$ cat config.mk
export PLATFORM = ihp-sg13g2
export DESIGN_NAME = treasury_nonce_collector_flat
export DESIGN_NICKNAME = d
export VERILOG_FILES = /design/src/rtl/treasury_pkg.sv /design/src/rtl/treasury_nonce_collector_if.sv /design/src/rtl/treasury_rr_arbiter.sv /design/src/rtl/treasury_nonce_collector.sv /design/src/flat_wrapper.sv
export SDC_FILE = /design/constraint.sdc
export NUM_CORES = 2
export LEC_CHECK = 0
export BUFFER_PORTS_ARGS = -buffer_cell sg13g2_buf_2
export CELL_PAD_IN_SITES_DETAIL_PLACEMENT = 1
export CELL_PAD_IN_SITES_GLOBAL_PLACEMENT = 2
export CORE_UTILIZATION = 34
export DETAILED_ROUTE_END_ITERATION = 8
export GPL_ROUTABILITY_DRIVEN = 1
export HOLD_SLACK_MARGIN = 0.08
export PLACE_DENSITY = 0.74
export RECOVER_POWER = 50
export SYNTH_ARGS = -nofsm -noshare
export SYNTH_HDL_FRONTEND = slang
export SYNTH_SLANG_ARGS = --single-unit
export TNS_END_PERCENT = 10
$ cat constraint.sdc
create_clock -name clk -period 13.45 [get_ports clk]
set_input_delay 0.6725 -clock clk [delete_from_list [all_inputs] [get_ports clk]]
set_output_delay 0.6725 -clock clk [all_outputs]
set_load 0.02 [all_outputs]
$ cat src/rtl/treasury_pkg.sv
// Shared treasury definitions: lane/nonce/job widths and the result record
// used by both the nonce collector and the share-submission path.
package treasury_pkg;

   localparam int NUM_LANES  = 27;
   localparam int NONCE_W    = 32;
   localparam int JOB_W      = 8;
   localparam int FIFO_DEPTH = 8;

   // Index width that never collapses to zero bits for a single lane.
   function automatic int clog2_min1(input int v);
      return (v > 1) ? $clog2(v) : 1;
   endfunction

   localparam int LANE_W = clog2_min1(NUM_LANES);

   typedef struct packed {
      logic [JOB_W-1:0]   job;
      logic [LANE_W-1:0]  lane;
      logic [NONCE_W-1:0] nonce;
   } treasury_result_t;

endpackage

$ cat src/rtl/treasury_nonce_collector_if.sv
// Result stream from the nonce collector to the share-submission logic.
// Valid/ready handshake; the master holds data stable while ready is low.
interface treasury_nonce_collector_if #(
   parameter int NONCE_W = treasury_pkg::NONCE_W,
   parameter int LANE_W  = treasury_pkg::LANE_W,
   parameter int JOB_W   = treasury_pkg::JOB_W
) ();

   logic               out_valid;
   logic               out_ready;
   logic [NONCE_W-1:0] out_nonce;
   logic [LANE_W-1:0]  out_lane;
   logic [JOB_W-1:0]   out_job;

   modport master (
      output out_valid, out_nonce, out_lane, out_job,
      input  out_ready
   );

   modport slave (
      input  out_valid, out_nonce, out_lane, out_job,
      output out_ready
   );

endinterface

$ cat src/rtl/treasury_rr_arbiter.sv
// Round-robin arbiter: grants the first requester at or after the pointer,
// and moves the pointer just past the winner when advance is asserted.
module treasury_rr_arbiter import treasury_pkg::*; #(
   parameter int N     = NUM_LANES,
   parameter int IDX_W = clog2_min1(N)
) (
   input  logic             clk,
   input  logic             rst,
   input  logic [N-1:0]     req,
   input  logic             advance,
   output logic [N-1:0]     grant,
   output logic [IDX_W-1:0] grant_idx,
   output logic             grant_valid
);

   logic [IDX_W-1:0] ptr_reg;
   logic [N-1:0]     req_hi;
   logic [IDX_W-1:0] idx_hi;
   logic [IDX_W-1:0] idx_lo;

   // req_hi keeps only requests at or above the pointer; if empty, wrap to the full vector.
   for (genvar gi = 0; gi < N; gi++) begin : g_mask
      assign req_hi[gi] = req[gi] & (IDX_W'(gi) >= ptr_reg);
      assign grant[gi]  = grant_valid & (grant_idx == IDX_W'(gi));
   end

   always_comb begin
      idx_hi = '0;
      idx_lo = '0;
      for (int i = N - 1; i >= 0; i--) begin
         if (req_hi[i]) idx_hi = IDX_W'(i);
         if (req[i])    idx_lo = IDX_W'(i);
      end
   end

   assign grant_valid = |req;
   assign grant_idx   = (|req_hi) ? idx_hi : idx_lo;

   always_ff @(posedge clk) begin
      if (rst) begin
         ptr_reg <= '0;
      end else if (advance && grant_valid) begin
         ptr_reg <= (grant_idx == IDX_W'(N - 1)) ? '0 : grant_idx + 1'b1;
      end
   end

endmodule

$ cat src/rtl/treasury_nonce_collector.sv
// Collects found-nonce pulses from the hash lanes, arbitrates them round-robin
// into a result FIFO and presents them on a registered show-ahead stream.
module treasury_nonce_collector #(
   parameter int NUM_LANES  = treasury_pkg::NUM_LANES,
   parameter int NONCE_W    = treasury_pkg::NONCE_W,
   parameter int JOB_W      = treasury_pkg::JOB_W,
   parameter int FIFO_DEPTH = treasury_pkg::FIFO_DEPTH,
   localparam int LANE_W    = treasury_pkg::clog2_min1(NUM_LANES),
   localparam int CNT_W     = $clog2(FIFO_DEPTH) + 1
) (
   input  logic                         clk,
   input  logic                         rst,
   input  logic                         job_new,
   input  logic [JOB_W-1:0]             job_id,
   input  logic [NUM_LANES-1:0]         lane_found,
   input  logic [NUM_LANES*NONCE_W-1:0] lane_nonce,
   treasury_nonce_collector_if.master   res,
   output logic                         success,
   output logic [15:0]                  drop_count,
   output logic [CNT_W-1:0]             fifo_count
);

   localparam int PTR_W   = $clog2(FIFO_DEPTH);
   localparam int ENTRY_W = JOB_W + LANE_W + NONCE_W;
   localparam int SUM_W   = $clog2(NUM_LANES + 1);

   logic [NUM_LANES-1:0]         pend_vec;
   logic [NUM_LANES*NONCE_W-1:0] hold_flat;
   logic [NUM_LANES-1:0]         arb_req;
   logic [NUM_LANES-1:0]         grant_vec;
   logic [LANE_W-1:0]            grant_idx;
   logic                         grant_valid;

   logic [JOB_W-1:0]   job_reg;
   logic [ENTRY_W-1:0] mem [FIFO_DEPTH];
   logic [PTR_W-1:0]   wr_ptr_reg, rd_ptr_reg, rd_ptr_next;
   logic [CNT_W-1:0]   count_reg, count_next;
   logic               out_valid_reg, out_valid_next;
   logic [ENTRY_W-1:0] head_reg, head_next;
   logic               success_reg;
   logic [15:0]        drop_reg, drop_next;
   logic [16:0]        drop_total;
   logic [SUM_W-1:0]   drop_sum;
   logic [NUM_LANES-1:0] drop_vec;

   logic               pop, push, room;
   logic [ENTRY_W-1:0] push_data;

   assign pop  = out_valid_reg & res.out_ready;
   assign room = (count_reg != CNT_W'(FIFO_DEPTH)) | pop;
   // Nothing is granted on the flush cycle: the FIFO and pend flags are being discarded.
   assign arb_req = (room && !job_new) ? pend_vec : '0;
   assign push    = grant_valid;

   treasury_rr_arbiter #(
      .N     (NUM_LANES),
      .IDX_W (LANE_W)
   ) u_arb (
      .clk         (clk),
      .rst         (rst),
      .req         (arb_req),
      .advance     (push),
      .grant       (grant_vec),
      .grant_idx   (grant_idx),
      .grant_valid (grant_valid)
   );

   assign push_data = {job_reg, grant_idx, hold_flat[int'(grant_idx)*NONCE_W +: NONCE_W]};

   for (genvar gi = 0; gi < NUM_LANES; gi++) begin : g_lane
      logic               pend_reg;
      logic [NONCE_W-1:0] hold_reg;

      assign pend_vec[gi]                      = pend_reg;
      assign hold_flat[gi*NONCE_W +: NONCE_W]  = hold_reg;

      // A granted lane frees its slot this edge, so a coincident pulse refills it.
      always_ff @(posedge clk) begin
         if (rst) begin
            pend_reg <= 1'b0;
            hold_reg <= '0;
         end else if (job_new) begin
            pend_reg <= lane_found[gi];
            if (lane_found[gi]) hold_reg <= lane_nonce[gi*NONCE_W +: NONCE_W];
         end else if (lane_found[gi] && (!pend_reg || grant_vec[gi])) begin
            pend_reg <= 1'b1;
            hold_reg <= lane_nonce[gi*NONCE_W +: NONCE_W];
         end else if (grant_vec[gi]) begin
            pend_reg <= 1'b0;
         end
      end
   end

   assign drop_vec = lane_found & pend_vec & ~grant_vec;

   always_comb begin
      drop_sum = '0;
      for (int i = 0; i < NUM_LANES; i++) drop_sum = drop_sum + SUM_W'(drop_vec[i]);
      drop_total = {1'b0, drop_reg} + 17'(drop_sum);
      drop_next  = drop_total[16] ? 16'hFFFF : drop_total[15:0];
   end

   // Next head is the entry behind the popped one, or the incoming push if the FIFO drains to it.
   always_comb begin
      count_next     = count_reg + CNT_W'(push) - CNT_W'(pop);
      rd_ptr_next    = rd_ptr_reg + PTR_W'(pop);
      out_valid_next = (count_next != '0);
      head_next      = (count_reg == CNT_W'(pop)) ? push_data : mem[rd_ptr_next];
   end

   always_ff @(posedge clk) begin
      if (push) mem[wr_ptr_reg] <= push_data;
   end

   always_ff @(posedge clk) begin
      if (rst) begin
         wr_ptr_reg    <= '0;
         rd_ptr_reg    <= '0;
         count_reg     <= '0;
         out_valid_reg <= 1'b0;
         head_reg      <= '0;
         success_reg   <= 1'b0;
         drop_reg      <= '0;
         job_reg       <= '0;
      end else if (job_new) begin
         wr_ptr_reg    <= '0;
         rd_ptr_reg    <= '0;
         count_reg     <= '0;
         out_valid_reg <= 1'b0;
         head_reg      <= '0;
         success_reg   <= 1'b0;
         drop_reg      <= '0;
         job_reg       <= job_id;
      end else begin
         wr_ptr_reg    <= wr_ptr_reg + PTR_W'(push);
         rd_ptr_reg    <= rd_ptr_next;
         count_reg     <= count_next;
         out_valid_reg <= out_valid_next;
         head_reg      <= head_next;
         drop_reg      <= drop_next;
         if (push) success_reg <= 1'b1;
      end
   end

   assign res.out_valid = out_valid_reg;
   assign {res.out_job, res.out_lane, res.out_nonce} = head_reg;
   assign success    = success_reg;
   assign drop_count = drop_reg;
   assign fifo_count = count_reg;

endmodule
$ cat src/flat_wrapper.sv
// flat-port wrapper written by rule: the top's interface ports become plain ports
module treasury_nonce_collector_flat 
#(
   parameter int NUM_LANES  = treasury_pkg::NUM_LANES,
   parameter int NONCE_W    = treasury_pkg::NONCE_W,
   parameter int JOB_W      = treasury_pkg::JOB_W,
   parameter int FIFO_DEPTH = treasury_pkg::FIFO_DEPTH,
   localparam int LANE_W    = treasury_pkg::clog2_min1(NUM_LANES),
   localparam int CNT_W     = $clog2(FIFO_DEPTH) + 1
)
  (clk, rst, job_new, job_id, lane_found, lane_nonce, success, drop_count, fifo_count, res_out_valid, res_out_nonce, res_out_lane, res_out_job, res_out_ready);
  treasury_nonce_collector_if #(.NONCE_W(NONCE_W), .JOB_W(JOB_W)) res_i ();
  input  logic clk;
  input  logic rst;
  input  logic job_new;
  input  logic [JOB_W-1:0] job_id;
  input  logic [NUM_LANES-1:0] lane_found;
  input  logic [NUM_LANES*NONCE_W-1:0] lane_nonce;
  output logic success;
  output logic [15:0] drop_count;
  output logic [CNT_W-1:0] fifo_count;
  output wire logic [$bits(res_i.out_valid)-1:0] res_out_valid;
  output wire logic [$bits(res_i.out_nonce)-1:0] res_out_nonce;
  output wire logic [$bits(res_i.out_lane)-1:0] res_out_lane;
  output wire logic [$bits(res_i.out_job)-1:0] res_out_job;
  input wire logic [$bits(res_i.out_ready)-1:0] res_out_ready;
  assign res_out_valid = res_i.out_valid;
  assign res_out_nonce = res_i.out_nonce;
  assign res_out_lane = res_i.out_lane;
  assign res_out_job = res_i.out_job;
  assign res_i.out_ready = res_out_ready;
  treasury_nonce_collector #(.NUM_LANES(NUM_LANES), .NONCE_W(NONCE_W), .JOB_W(JOB_W), .FIFO_DEPTH(FIFO_DEPTH)) u_core (.clk(clk), .rst(rst), .job_new(job_new), .job_id(job_id), .lane_found(lane_found), .lane_nonce(lane_nonce), .res(res_i), .success(success), .drop_count(drop_count), .fifo_count(fifo_count));
endmodule
$ cat ihp-sg13g2_excerpts/config.mk
# Excerpt of ihp-sg13g2/config.mk
# A value set with ?= is a default, which the design's own settings replace.
export DONT_USE_CELLS += \
sg13g2_lgcp_1 \
sg13g2_sighold \
sg13g2_slgcp_1 \
sg13g2_dfrbp_2
export IO_PLACER_V ?= Metal2
export IO_PLACER_H ?= Metal3
export MIN_ROUTING_LAYER    ?= Metal2
export MAX_ROUTING_LAYER    ?= Metal5
$ cat ihp-sg13g2_excerpts/tech.lef
# Excerpt of ihp-sg13g2/lef/sg13g2_tech.lef
LAYER Metal1
  TYPE ROUTING ;
  DIRECTION HORIZONTAL ;
  PITCH 0.42 ;
  WIDTH 0.16 ;
END Metal1
LAYER Metal2
  TYPE ROUTING ;
  DIRECTION VERTICAL ;
  PITCH 0.48 ;
  WIDTH 0.20 ;
END Metal2
LAYER Metal3
  TYPE ROUTING ;
  DIRECTION HORIZONTAL ;
  PITCH 0.42 ;
  WIDTH 0.20 ;
END Metal3
LAYER Metal4
  TYPE ROUTING ;
  DIRECTION VERTICAL ;
  PITCH 0.48 ;
  WIDTH 0.20 ;
END Metal4
LAYER Metal5
  TYPE ROUTING ;
  DIRECTION HORIZONTAL ;
  PITCH 0.42 ;
  WIDTH 0.20 ;
END Metal5
# Excerpt of ihp-sg13g2/lef/sg13g2_stdcell.lef
SITE CoreSite
  CLASS CORE ;
  SIZE 0.48 BY 3.78 ;
END CoreSite
$ cat ihp-sg13g2_excerpts/setRC.tcl
# Excerpt of ihp-sg13g2/setRC.tcl
# Resistance in kohm and capacitance in pF, per um of wire. Final timing uses extracted values instead.
set_layer_rc -layer Metal2 -resistance 2.53519E-03 -capacitance 1.69121E-04
set_layer_rc -layer Metal3 -resistance 1.54329E-03 -capacitance 1.82832E-04
set_layer_rc -layer Metal4 -resistance 6.31424E-04 -capacitance 1.66454E-04
set_layer_rc -layer Metal5 -resistance 6.84051E-04 -capacitance 8.57431E-05
set_wire_rc -signal -resistance 2.07259E-03 -capacitance 1.73072E-04
set_wire_rc -clock -resistance 2.48603E-03 -capacitance 1.44812E-04
$ cat ihp-sg13g2_excerpts/cells.lib
/* Excerpt of the cell library that the flow read, with its values unchanged. It holds, for a
   selection of cell families, the type with the most instances after synthesis. Some cells of the
   worst setup path after synthesis are included. Delay tables are given for some arcs of that path.
   Further tables are examples, with their first few index points only. Everything else is left out.
   */
/* ihp-sg13g2/lib/sg13g2_stdcell_typ_1p20V_25C.lib */
library (sg13g2_stdcell_typ_1p20V_25C) {
  delay_model : table_lookup;
  capacitive_load_unit (1,pf);
  leakage_power_unit : "1pW";
  time_unit : "1ns";
  voltage_unit : "1V";
  nom_temperature : 25;
  nom_voltage : 1.2;
  operating_conditions (sg13g2_stdcell_typ_1p20V_25C) {
    process : 1;
    temperature : 25;
    voltage : 1.2;
  }
  power_lut_template (POWER_7x7ds1) {
    variable_1 : input_transition_time;
    variable_2 : total_output_net_capacitance;
  }
  lu_table_template (TIMING_DELAY_7x7ds1) {
    variable_1 : input_net_transition;
    variable_2 : total_output_net_capacitance;
  }
  power_lut_template (passive_POWER_7x1ds1) {
    variable_1 : input_transition_time;
  }
  cell (sg13g2_a21oi_1) {
    area : 9.072;
    cell_leakage_power : 114.477;
    pin (Y) {
      direction : "output";
      function : "!((A1*A2)+B1)";
      max_capacitance : 0.3;
    }
    pin (A1) {
      direction : "input";
      capacitance : 0.00301392;
    }
    pin (A2) {
      direction : "input";
      capacitance : 0.00304949;
    }
    pin (B1) {
      direction : "input";
      capacitance : 0.00287829;
    }
  }
  cell (sg13g2_and2_1) {
    area : 9.072;
    pin (X) {
      direction : "output";
      function : "(A*B)";
      max_capacitance : 0.3;
      timing () {
        related_pin : "B";
        timing_sense : positive_unate;
        timing_type : combinational;
        cell_rise (TIMING_DELAY_7x7ds1) {
          index_1 ("0.0186, 0.0966, 0.174, 0.3294, 0.6408, 1.263, 2.5074");
          index_2 ("0.001, 0.0234, 0.039, 0.0648, 0.108, 0.18, 0.3");
          values ( \
            "0.0708644, 0.139707, 0.183297, 0.254913, 0.374553, 0.573992, 0.906072", \
            "0.101782, 0.171414, 0.21506, 0.286705, 0.406499, 0.60576, 0.938076", \
            "0.12286, 0.19369, 0.237393, 0.309169, 0.428788, 0.628273, 0.960245", \
            "0.153264, 0.226618, 0.270243, 0.341977, 0.461873, 0.661303, 0.993491", \
            "0.194895, 0.275986, 0.319144, 0.390797, 0.510158, 0.709518, 1.04161", \
            "0.249501, 0.343695, 0.388548, 0.460117, 0.57928, 0.778562, 1.11102", \
            "0.321032, 0.436225, 0.485923, 0.559083, 0.679413, 0.879465, 1.2122" \
          );
        }
      }
    }
    pin (A) {
      direction : "input";
      capacitance : 0.00254256;
    }
    pin (B) {
      direction : "input";
      capacitance : 0.00253612;
    }
  }
  cell (sg13g2_buf_4) {
    area : 14.5152;
    pin (X) {
      direction : "output";
      function : "A";
      max_capacitance : 1.2;
      timing () {
        related_pin : "A";
        timing_sense : positive_unate;
        timing_type : combinational;
        cell_rise (TIMING_DELAY_7x7ds1) {
          index_1 ("0.0186, 0.0966, 0.174, 0.3294, 0.6408, 1.263, 2.5074");
          index_2 ("0.001, 0.0936, 0.156, 0.2592, 0.432, 0.72, 1.2");
          values ( \
            "0.0708627, 0.146472, 0.190494, 0.262318, 0.382614, 0.582578, 0.915767", \
            "0.112562, 0.189354, 0.233147, 0.305124, 0.425221, 0.625319, 0.958699", \
            "0.142069, 0.221334, 0.264958, 0.336668, 0.456993, 0.657009, 0.989728", \
            "0.186016, 0.270647, 0.313167, 0.384914, 0.504516, 0.704125, 1.03711", \
            "0.250398, 0.343617, 0.387176, 0.458528, 0.576566, 0.774763, 1.10751", \
            "0.343592, 0.452729, 0.497676, 0.567669, 0.685707, 0.882699, 1.21466", \
            "0.476174, 0.609273, 0.659483, 0.731131, 0.84833, 1.04444, 1.3752" \
          );
        }
      }
    }
    pin (A) {
      direction : "input";
      capacitance : 0.00370215;
    }
  }
  cell (sg13g2_dfrbpq_1) {
    area : 48.9888;
    cell_leakage_power : 510.516;
    pin (Q) {
      direction : "output";
      function : "IQ";
      max_capacitance : 0.3;
    }
    pin (CLK) {
      direction : "input";
      capacitance : 0.00276968;
      internal_power () {
        rise_power (passive_POWER_7x1ds1) {
          index_1 ("0.0186, 0.0966");
          values ( \
            "0.0110468, 0.0106605" \
          );
        }
      }
    }
    pin (D) {
      direction : "input";
      capacitance : 0.00141962;
    }
    pin (RESET_B) {
      direction : "input";
      capacitance : 0.00508666;
    }
    ff (IQ,IQN) {
      clear : "RESET_B'";
      clocked_on : "CLK";
      next_state : "D";
    }
  }
  cell (sg13g2_nand2_1) {
    area : 7.2576;
    cell_leakage_power : 81.2456;
    pin (Y) {
      direction : "output";
      function : "!(A*B)";
      max_capacitance : 0.3;
      internal_power () {
        related_pin : "B";
        rise_power (POWER_7x7ds1) {
          index_1 ("0.0186, 0.0966");
          index_2 ("0.001, 0.0234, 0.039");
          values ( \
            "0.00191815, 0.00206323, 0.00203896", \
            "0.00176814, 0.00192937, 0.00193448" \
          );
        }
      }
    }
    pin (A) {
      direction : "input";
      capacitance : 0.00288593;
    }
    pin (B) {
      direction : "input";
      capacitance : 0.00297812;
    }
  }
  cell (sg13g2_or3_1) {
    area : 12.7008;
    pin (X) {
      direction : "output";
      function : "(A+B+C)";
      max_capacitance : 0.3;
      timing () {
        related_pin : "C";
        timing_sense : positive_unate;
        timing_type : combinational;
        cell_fall (TIMING_DELAY_7x7ds1) {
          index_1 ("0.0186, 0.0966, 0.174, 0.3294, 0.6408, 1.263, 2.5074");
          index_2 ("0.001, 0.0234, 0.039, 0.0648, 0.108, 0.18, 0.3");
          values ( \
            "0.11264, 0.18736, 0.225768, 0.284654, 0.381402, 0.541525, 0.807811", \
            "0.141305, 0.216676, 0.254781, 0.314059, 0.410709, 0.570823, 0.837259", \
            "0.164365, 0.241043, 0.27962, 0.339115, 0.436031, 0.596188, 0.862563", \
            "0.199386, 0.278259, 0.316905, 0.37684, 0.474305, 0.634851, 0.901166", \
            "0.247848, 0.333104, 0.372336, 0.432446, 0.529649, 0.690653, 0.957826", \
            "0.310212, 0.407046, 0.448191, 0.509213, 0.606431, 0.766258, 1.0334", \
            "0.393843, 0.510343, 0.555991, 0.619816, 0.718433, 0.879112, 1.14576" \
          );
        }
      }
    }
    pin (A) {
      direction : "input";
      capacitance : 0.00259423;
    }
    pin (B) {
      direction : "input";
      capacitance : 0.00252763;
    }
    pin (C) {
      direction : "input";
      capacitance : 0.00240308;
    }
  }
}
* Yosys cells after proc, flatten, opt, wreduce, memory -nomap -nowiden
Memory sizes are Yosys's and may differ from the RTL's.
Index checks and enable logic that the tools add are counted.
** Storage, ports and cells
- Logic and storage cells :: 630
- Bits in registers :: 977
- Memory bits (writable) :: 360
- Input bits :: 903
- Output and inout bits :: 67
- Memories kept :: 1
** Operators by class
- Muxes and demuxes :: 223
- Reductions and logical operators :: 169
- Bitwise operators :: 59
- Magnitude comparators :: 27
- Shift operators :: 1
- Eq/ne operators :: 55
- Add/sub/neg operators :: 32
** Memory list
- u_core.mem :: depth 8, width 45, read ports 1, clocked after memory_dff 0, write ports 1, line treasury_nonce_collector.sv:35 : logic [ENTRY_W-1:0] mem [FIFO_DEPTH];
** Operator list (count)
- $mux 32 :: 81
- $shiftx 864x11->32 :: 1
- $mux 5 :: 56
- $add 5x1->5 :: 25
- $mux 1 :: 83
- $reduce_bool 3->1 :: 27
- $and 1x1->1 :: 55
- $eq 5x5->1 const B :: 11
- $ge 5x5->1 const A :: 11
- $and 27x27->27 :: 2
- $ne 2x1->1 const B :: 27
- $reduce_and 2->1 :: 27
- $reduce_bool 2->1 :: 27
- $reduce_or 27->1 :: 2
- $mux 45 :: 1
- $eq 5x4->1 const B :: 8
- $ge 4x5->1 const A :: 8
- $logic_and 1x1->1 :: 28
- $logic_not 1->1 :: 28
- $logic_or 1x1->1 :: 27
- $mux 27 :: 1
- $not 27->27 :: 1
- $eq 5x3->1 const B :: 4
- $ge 3x5->1 const A :: 4
- other kinds (17) :: 21

* Depth between registers and ports, before layout
- Depth after elaboration :: 65
- Mapped depth :: 39
- Gate-level depth less buffers :: 24

* Cells and area by module
From an unflattened synthesis, not the netlist that was laid out.
** Second synthesis, totals
- Cells, all modules :: 7016
- Area, all modules :: 123142.3 µm²
** Modules (own cells, without submodules)
- treasury_nonce_collector :: area an instance 119998.2 µm², cells an instance 6707, seq. area each 65253.1 µm², times used 1
- treasury_rr_arbiter :: area an instance 3144.1 µm², cells an instance 309, seq. area each 244.9 µm², times used 1

* Worst setup path before layout
Ideal clock, no wire load.
- Path type :: input port to flip-flop
- Start point :: input port res_out_ready
- End point :: register u_core.drop_reg[7], in the netlist u_core.drop_count[7]
- Data arrival time :: 4.502 ns
- Required time :: 13.333 ns
- Setup time :: 0.117 ns
- Path buffers :: 11
- Stages on the path :: 35
- Setup slack :: 8.831 ns
- Cells stage by stage :: nand2_1 buf_4 nand4_1 and3_1 buf_1 and2_1 buf_1 and2_1 buf_4 a221oi_1 buf_4 and2_1 buf_4 a21oi_2 xnor2_1 xor2_1 buf_1 mux2_1 nor4_2 nand3_1 nand2_2 mux2_1 buf_2 or3_1 buf_2 a221oi_1 xnor2_1 a221oi_1 nor3_2 a221oi_1 buf_4 nand2_2 buf_4 or4_1 and3_1
** Between the ends
- Word-level cells in the longest chain between the ends :: 65
- Elaborated cells on any way between the ends :: 172
- Those cells by class :: add/sub (27); eq/ne (26); mux (57); bitwise (58); reduce/logical (4)
** Ends and longest elaborated chain
- start: declaration :: line flat_wrapper.sv:26 : input wire logic [$bits(res_i.out_ready)-1:0] res_out_ready;
- $and 1x1->1 * :: line treasury_nonce_collector.sv:49 : assign pop = out_valid_reg & res.out_ready;
- $or 1x1->1 * :: line treasury_nonce_collector.sv:50 : assign room = (count_reg != CNT_W'(FIFO_DEPTH)) | pop;
- $logic_and 1x1->1 * :: line treasury_nonce_collector.sv:52 : assign arb_req = (room && !job_new) ? pend_vec : '0;
- $mux 27 * :: line treasury_nonce_collector.sv:52
- $and 1x1->1 :: line treasury_rr_arbiter.sv:23 : assign req_hi[gi] = req[gi] & (IDX_W'(gi) >= ptr_reg);
- $mux 5 (27 in a row) :: line treasury_rr_arbiter.sv:31 : if (req_hi[i]) idx_hi = IDX_W'(i);
- $mux 5 :: line treasury_rr_arbiter.sv:37 : assign grant_idx = (|req_hi) ? idx_hi : idx_lo;
- $eq 5x1->1 / $logic_not 5->1 (equally long branches) :: line treasury_rr_arbiter.sv:24 : assign grant[gi] = grant_valid & (grant_idx == IDX_W'(gi));
- $and 1x1->1 :: line treasury_rr_arbiter.sv:24
- $not 27->27 * :: line treasury_nonce_collector.sv:94 : assign drop_vec = lane_found & pend_vec & ~grant_vec;
- $and 27x27->27 * :: line treasury_nonce_collector.sv:94
- $add 1x1->2 :: line treasury_nonce_collector.sv:98 : for (int i = 0; i < NUM_LANES; i++) drop_sum = drop_sum + SUM_W'(drop_vec[i]);
- $add 5x1->5 (24 in a row) :: line treasury_nonce_collector.sv:98
- $add 5x1->5 * :: line treasury_nonce_collector.sv:98
- $add 16x5->17 * :: line treasury_nonce_collector.sv:99 : drop_total = {1'b0, drop_reg} + 17'(drop_sum);
- $mux 16 * :: line treasury_nonce_collector.sv:100 : drop_next = drop_total[16] ? 16'hFFFF : drop_total[15:0];
- end signal: assignment :: line treasury_nonce_collector.sv:140 : drop_reg <= drop_next;
- end: declaration :: line treasury_nonce_collector.sv:41 : logic [15:0] drop_reg, drop_next;
Mark *: on every way between the ends. The rest lies on a longest branch, timed or not.
A chain may end at the register's enable or synchronous reset.

* Worst setup path after layout
- Start point :: register u_core.u_arb.ptr_reg[2]
- End point :: register u_core.drop_reg[5], in the netlist u_core.drop_count[5]
** Between the ends
- Word-level cells in the longest chain between the ends :: 62
- Elaborated cells on any way between the ends :: 167
- Those cells by class :: add/sub (27); order compare (27); eq/ne (26); mux (29); bitwise (56); reduce/logical (2)
** Ends and longest elaborated chain
- start: declaration :: line treasury_rr_arbiter.sv:16 : logic [IDX_W-1:0] ptr_reg;
- start signal: assignment :: line treasury_rr_arbiter.sv:43 : ptr_reg <= (grant_idx == IDX_W'(N - 1)) ? '0 : grant_idx + 1'b1;
- $ge 5x5->1 :: line treasury_rr_arbiter.sv:23
- $and 1x1->1 :: line treasury_rr_arbiter.sv:23
- $mux 5 (27 in a row) :: line treasury_rr_arbiter.sv:31
- $mux 5 * :: line treasury_rr_arbiter.sv:37
- $eq 5x1->1 / $logic_not 5->1 (equally long branches) :: line treasury_rr_arbiter.sv:24
- $and 1x1->1 :: line treasury_rr_arbiter.sv:24
- $not 27->27 * :: line treasury_nonce_collector.sv:94
- $and 27x27->27 * :: line treasury_nonce_collector.sv:94
- $add 1x1->2 :: line treasury_nonce_collector.sv:98
- $add 5x1->5 (24 in a row) :: line treasury_nonce_collector.sv:98
- $add 5x1->5 * :: line treasury_nonce_collector.sv:98
- $add 16x5->17 * :: line treasury_nonce_collector.sv:99
- $mux 16 * :: line treasury_nonce_collector.sv:100
Marks and branches as above.

* Cells and area after synthesis, for the excerpt's cell types
** Cells by type
- nand2_1 :: count 2151, area 15611.1 µm²
- dfrbpq_1 :: count 1337, area 65498.0 µm²
- a21oi_1 :: count 1051, area 9534.7 µm²
- and2_1 :: count 50, area 453.6 µm²
- buf_4 :: count 31, area 450.0 µm²
- or3_1 :: count 8, area 101.6 µm²
- types not in the excerpt (35) :: count 2414, area 31619.3 µm²
- total :: count 7042, area 123268.3 µm²

* Cell delays on the worst setup path before layout
Ideal clock, no wire load.
** Start of the path
- Path type :: input port to flip-flop
- Arrival at the input port :: 0.6725 ns
** Arcs
- nand2_1 :: arc B to Y, edges fall to rise, input transition 0.0000 ns, fanout 1, output load 0.0039 pF, arc delay 0.0279 ns, arrival at the output 0.7004 ns
- buf_4 :: arc A to X, edges rise to rise, input transition 0.0415 ns, fanout 6, output load 0.0221 pF, arc delay 0.1004 ns, arrival at the output 0.8009 ns
- nand4_1 :: arc C to Y, edges rise to fall, input transition 0.0400 ns, fanout 3, output load 0.0078 pF, arc delay 0.1407 ns, arrival at the output 0.9416 ns
- and3_1 :: arc B to X, edges fall to fall, input transition 0.1325 ns, fanout 1, output load 0.0022 pF, arc delay 0.1170 ns, arrival at the output 1.0586 ns
- buf_1 :: arc A to X, edges fall to fall, input transition 0.0228 ns, fanout 4, output load 0.0107 pF, arc delay 0.0784 ns, arrival at the output 1.1371 ns
- and2_1 :: arc B to X, edges fall to fall, input transition 0.0428 ns, fanout 1, output load 0.0022 pF, arc delay 0.0757 ns, arrival at the output 1.2128 ns
- buf_1 :: arc A to X, edges fall to fall, input transition 0.0199 ns, fanout 3, output load 0.0082 pF, arc delay 0.0710 ns, arrival at the output 1.2838 ns
- and2_1 :: arc A to X, edges fall to fall, input transition 0.0354 ns, fanout 1, output load 0.0036 pF, arc delay 0.0700 ns, arrival at the output 1.3538 ns
- buf_4 :: arc A to X, edges fall to fall, input transition 0.0247 ns, fanout 4, output load 0.0118 pF, arc delay 0.0728 ns, arrival at the output 1.4267 ns
- a221oi_1 :: arc B2 to Y, edges fall to rise, input transition 0.0244 ns, fanout 1, output load 0.0039 pF, arc delay 0.1350 ns, arrival at the output 1.5617 ns
- buf_4 :: arc A to X, edges rise to rise, input transition 0.1179 ns, fanout 10, output load 0.0320 pF, arc delay 0.1466 ns, arrival at the output 1.7083 ns
- and2_1 :: arc B to X, edges rise to rise, input transition 0.0520 ns, fanout 1, output load 0.0039 pF, arc delay 0.0929 ns, arrival at the output 1.8012 ns
- (+11 left out)
- or3_1 :: arc C to X, edges fall to fall, input transition 0.0417 ns, fanout 1, output load 0.0026 pF, arc delay 0.1264 ns, arrival at the output 3.2615 ns
- buf_2 :: arc A to X, edges fall to fall, input transition 0.0332 ns, fanout 4, output load 0.0121 pF, arc delay 0.0828 ns, arrival at the output 3.3442 ns
- a221oi_1 :: arc A2 to Y, edges fall to rise, input transition 0.0322 ns, fanout 1, output load 0.0051 pF, arc delay 0.1606 ns, arrival at the output 3.5048 ns
- xnor2_1 :: arc B to Y, edges rise to fall, input transition 0.1331 ns, fanout 3, output load 0.0107 pF, arc delay 0.1240 ns, arrival at the output 3.6288 ns
- a221oi_1 :: arc C1 to Y, edges fall to rise, input transition 0.0851 ns, fanout 1, output load 0.0057 pF, arc delay 0.1211 ns, arrival at the output 3.7499 ns
- nor3_2 :: arc C to Y, edges rise to fall, input transition 0.1419 ns, fanout 4, output load 0.0146 pF, arc delay 0.0772 ns, arrival at the output 3.8271 ns
- a221oi_1 :: arc B1 to Y, edges fall to rise, input transition 0.0575 ns, fanout 1, output load 0.0039 pF, arc delay 0.1346 ns, arrival at the output 3.9616 ns
- buf_4 :: arc A to X, edges rise to rise, input transition 0.1190 ns, fanout 7, output load 0.0230 pF, arc delay 0.1395 ns, arrival at the output 4.1011 ns
- nand2_2 :: arc A to Y, edges rise to fall, input transition 0.0439 ns, fanout 1, output load 0.0036 pF, arc delay 0.0405 ns, arrival at the output 4.1416 ns
- buf_4 :: arc A to X, edges fall to fall, input transition 0.0283 ns, fanout 9, output load 0.0286 pF, arc delay 0.0862 ns, arrival at the output 4.2279 ns
- or4_1 :: arc B to X, edges fall to fall, input transition 0.0367 ns, fanout 1, output load 0.0025 pF, arc delay 0.1932 ns, arrival at the output 4.4211 ns
- and3_1 :: arc C to X, edges fall to fall, input transition 0.0405 ns, fanout 1, output load 0.0014 pF, arc delay 0.0811 ns, arrival at the output 4.5022 ns
** End of the path
- Data arrival time :: 4.5022 ns
- Required time :: 13.3328 ns
- Setup slack :: 8.8307 ns

==> results.json <==
{
  "outcome": "finished with violations",
  "violations": "max-fanout violations",
  "cp.required_ps": 13770,
  "first_iter_violations": 3258,
  "multiInputGateArea_um2": 51300,
  "layout_common_cells": "nand2_1, dfrbpq_1, tiehi",
  "grtUsagemetal3": 0.210,
  "place_congestion": 0.621,
  "drt_wl_total_um": 414000,
  "drv_fanout": 1,
  "grt.overflow.total": 0,
  "drtAntennaViolNets": 0,
  "period_needed_ps": 6910,
  "reg2reg_setup_slack_ps": 6540,
  "synthFlopType": "dfrbpq_1",
  "rr_startpoint": "u_core.u_arb.ptr_reg[2]",
  "grt.total_usage": 0.127,
  "post-cts-setup-buffer-count": 0,
  "ys_seq_elements": 1337,
  "tap_cells": 0,
  "clk_pin_slew_ps": 30,
  "synth.area.mux_share": 0.112,
  "clockBufferDepth": 4,
  "wl_per_cell_um": 43.2,
  "final_common_cell": "nand2_1",
  "die_x_um": 637,
  "grt_max_degree": 17,
  "worst_ep_arrival_time_ps": 7230,
  "skew_ps": 23.0,
  "p_leak_nw": 13000,
  "insertion_delay_ps": 460,
  "synthCells": 7042,
  "cts-htree-levels": 5,
  "cts_made_buffers": 217,
  "dieArea_um2": 406000,
  "clock-root-buffer": "buf_16",
  "die_h_um": 637,
  "largest_reg_flops": 864,
  "ys_seq_area_frac": 0.531,
  "total_power_mw": 10.9,
  "grt_pass1_vias": 62504,
  "routed_via_density": 6.05,
  "drt_pass1_iterations": 8,
  "finalSetupViolations": 0,
  "drv_slew": 0,
  "synth_xor_area_frac": 0.00518,
  "cts.hold.buffers_added": 0,
  "drcViolationCount": 0,
  "fillCellCount": 24539,
  "cap_viol_max_count": 0,
  "fin_nets": 10474,
  "tightest_slew_ps": 1330,
  "avgSynthCellArea_um2": 17.5,
  "post_cts_resized": 0,
  "final_layout_size_suffix_gt1_frac": 0.122,
  "cts_tree": "built",
  "max_freq_mhz": 145,
  "hold_viol": 0,
  "synth_cell_types": 41,
  "setup-tns-final_ps": 0,
  "crit_type": "register to register",
  "critPathLaunch": "u_core.u_arb.ptr_reg[2]",
  "powerDensity_nw_per_um2": 72.1,
  "seq_area_um2": 65500,
  "antenna_found_initial": 20,
  "top_usage_layer": "Metal2",
  "grt_pass1_wl_um": 566000,
  "cts_sinks": 1337,
  "synth_compound_area_frac": 0.128,
  "synthesis.area_um2": 123000,
  "syn2layout_area_growth_pct": 22.7,
  "coreArea_um2": 359000,
  "hold_path_class": "register to register",
  "r2r-end": "u_core.drop_count[5]",
  "yosys.area_share.simple": 0.170,
  "rows": 158,
  "worstRegToRegCells": 26,
  "rsz0062_at_grt": "false",
  "fin_crit_sh": 0.514,
  "initial_core_util": 0.343,
  "pin_count": 970,
  "grtUsagemetal4": 0.00785,
  "whs_ps": 281,
  "vias": 58000,
  "use_metal2": 0.299,
  "relSlewSlack": 0.471,
  "dp_hpwl_um": 348000,
  "cp-endpoint": "u_core.drop_count[5]",
  "irDropWorstVdd_uv": 9660,
  "fin_util": 0.421,
  "synth_comb_area_leader": "simple AND/OR/NAND/NOR gates",
  "crit_path_start_kind": "register",
  "path_max_fanout": 8,
  "yosysWarnings": 1,
  "cp-end-kind": "register",
  "port_buffers": 969
}
per-layer routing:
metal	wire [um]	vias to the layer above
Metal5	242	-
Metal3	187000	1099
Metal1	-	29051
Metal4	14400	34
Metal2	212000	27816
power breakdown:
group	internal (mW)	total [mW]	switching, mW
combinational	0.553	1.32	0.770
clock	2.45	3.77	1.31
sequential	5.71	5.81	0.0991
total	8.71	10.9	2.18
synthesized netlist by cell type, types with 9 or more instances:
library cell	instances	area (um^2)
a21oi_1	1051	9530
xnor2_1	34	494
a221oi_1	75	1090
buf_8	16	377
dfrbpq_1	1337	65500
xor2_1	10	145
buf_4	31	450
mux2_1	170	3080
and2_1	50	454
nor4_1	13	142
buf_1	634	4600
and3_1	15	191
nand4_1	16	174
buf_2	47	426
nand2_1	2151	15600
inv_1	80	435
o21ai_1	409	3710
or2_1	44	399
a21oi_2	16	232
a21o_1	52	660
nor3_1	32	290
nand3_1	77	699
mux4_1	283	10800
nor2_1	188	1360
a22oi_1	55	597
nor4_2	9	196
nand2b_1	60	544
nor2b_1	37	336
final cells by class:
type | count | share of cell area
repair buffers | 1705 | 0.0926
inverters | 81 | 0.00295
multi-input cells | 4892 | 0.339
clock inverters | 1 | 0.0000360
tie cells | 1337 | 0.0642
clock buffers | 226 | 0.0678
flip-flops and latches | 1337 | 0.433
diodes | 9 | 0.000324
worst max-delay path, cell delays in order (launching register included):
cell and delay [ps]:
dfrbpq_1 210, buf_1 180, buf_1 200, nor3_1 110, and3_1 120, nor4_1 590, nand3_1 340, nor4_1 360
a21oi_1 110, nor4_1 1040, a21o_1 370, a21oi_1 70, o21ai_1 230, a21o_1 190, a21oi_2 90, o21ai_1 210
nand4_1 210, and3_1 140, o21ai_1 210, nand2_2 130, a21oi_1 120, xnor2_1 240, a21oi_1 130, a221oi_1 460
and4_1 270, nand3_1 330, a21oi_2 110
cell families (layout without fill, tap and decap cells):
family / count (synthesis) / after routing
multiplexers: 453 / 453
AO/OA/AOI/OAI: 1659 / 1659
AND/OR/NAND/NOR: 2736 / 2736
buffers and inverters: 812 / 2013
XOR/XNOR: 44 / 44
other: 1 / 1346
flip-flops: 1337 / 1337
how the worst min path moves through the flow:
| stage | slack, ps | to | from | cells after the start |
|---|---|---|---|---|
| after floorplan | 260 | u_core.mem[2][12] | u_core.mem[2][12] | 2 |
| after global placement | 270 | u_core.mem[3][28] | u_core.mem[3][28] | 2 |
| after detailed placement | 270 | u_core.mem[6][16] | u_core.mem[6][16] | 2 |
| after CTS | 190 | u_core.job_reg[4] | rst | 2 |
| after global routing | 210 | u_core.job_reg[4] | rst | 2 |
| final | 280 | u_core.mem[6][16] | u_core.mem[6][16] | 2 |
per-stage QoR:
stage               setup WS, ps  instance area, um^2  instances
CTS                         6860               151000       9579
global route                5980               151000       9587
detailed placement          6870               141000       9352
floorplan                   8830               133000       8378
global placement            7060               141000       9352
finish                      6540               151000       9588
No activity file was read; power rests on OpenSTA's default activity.
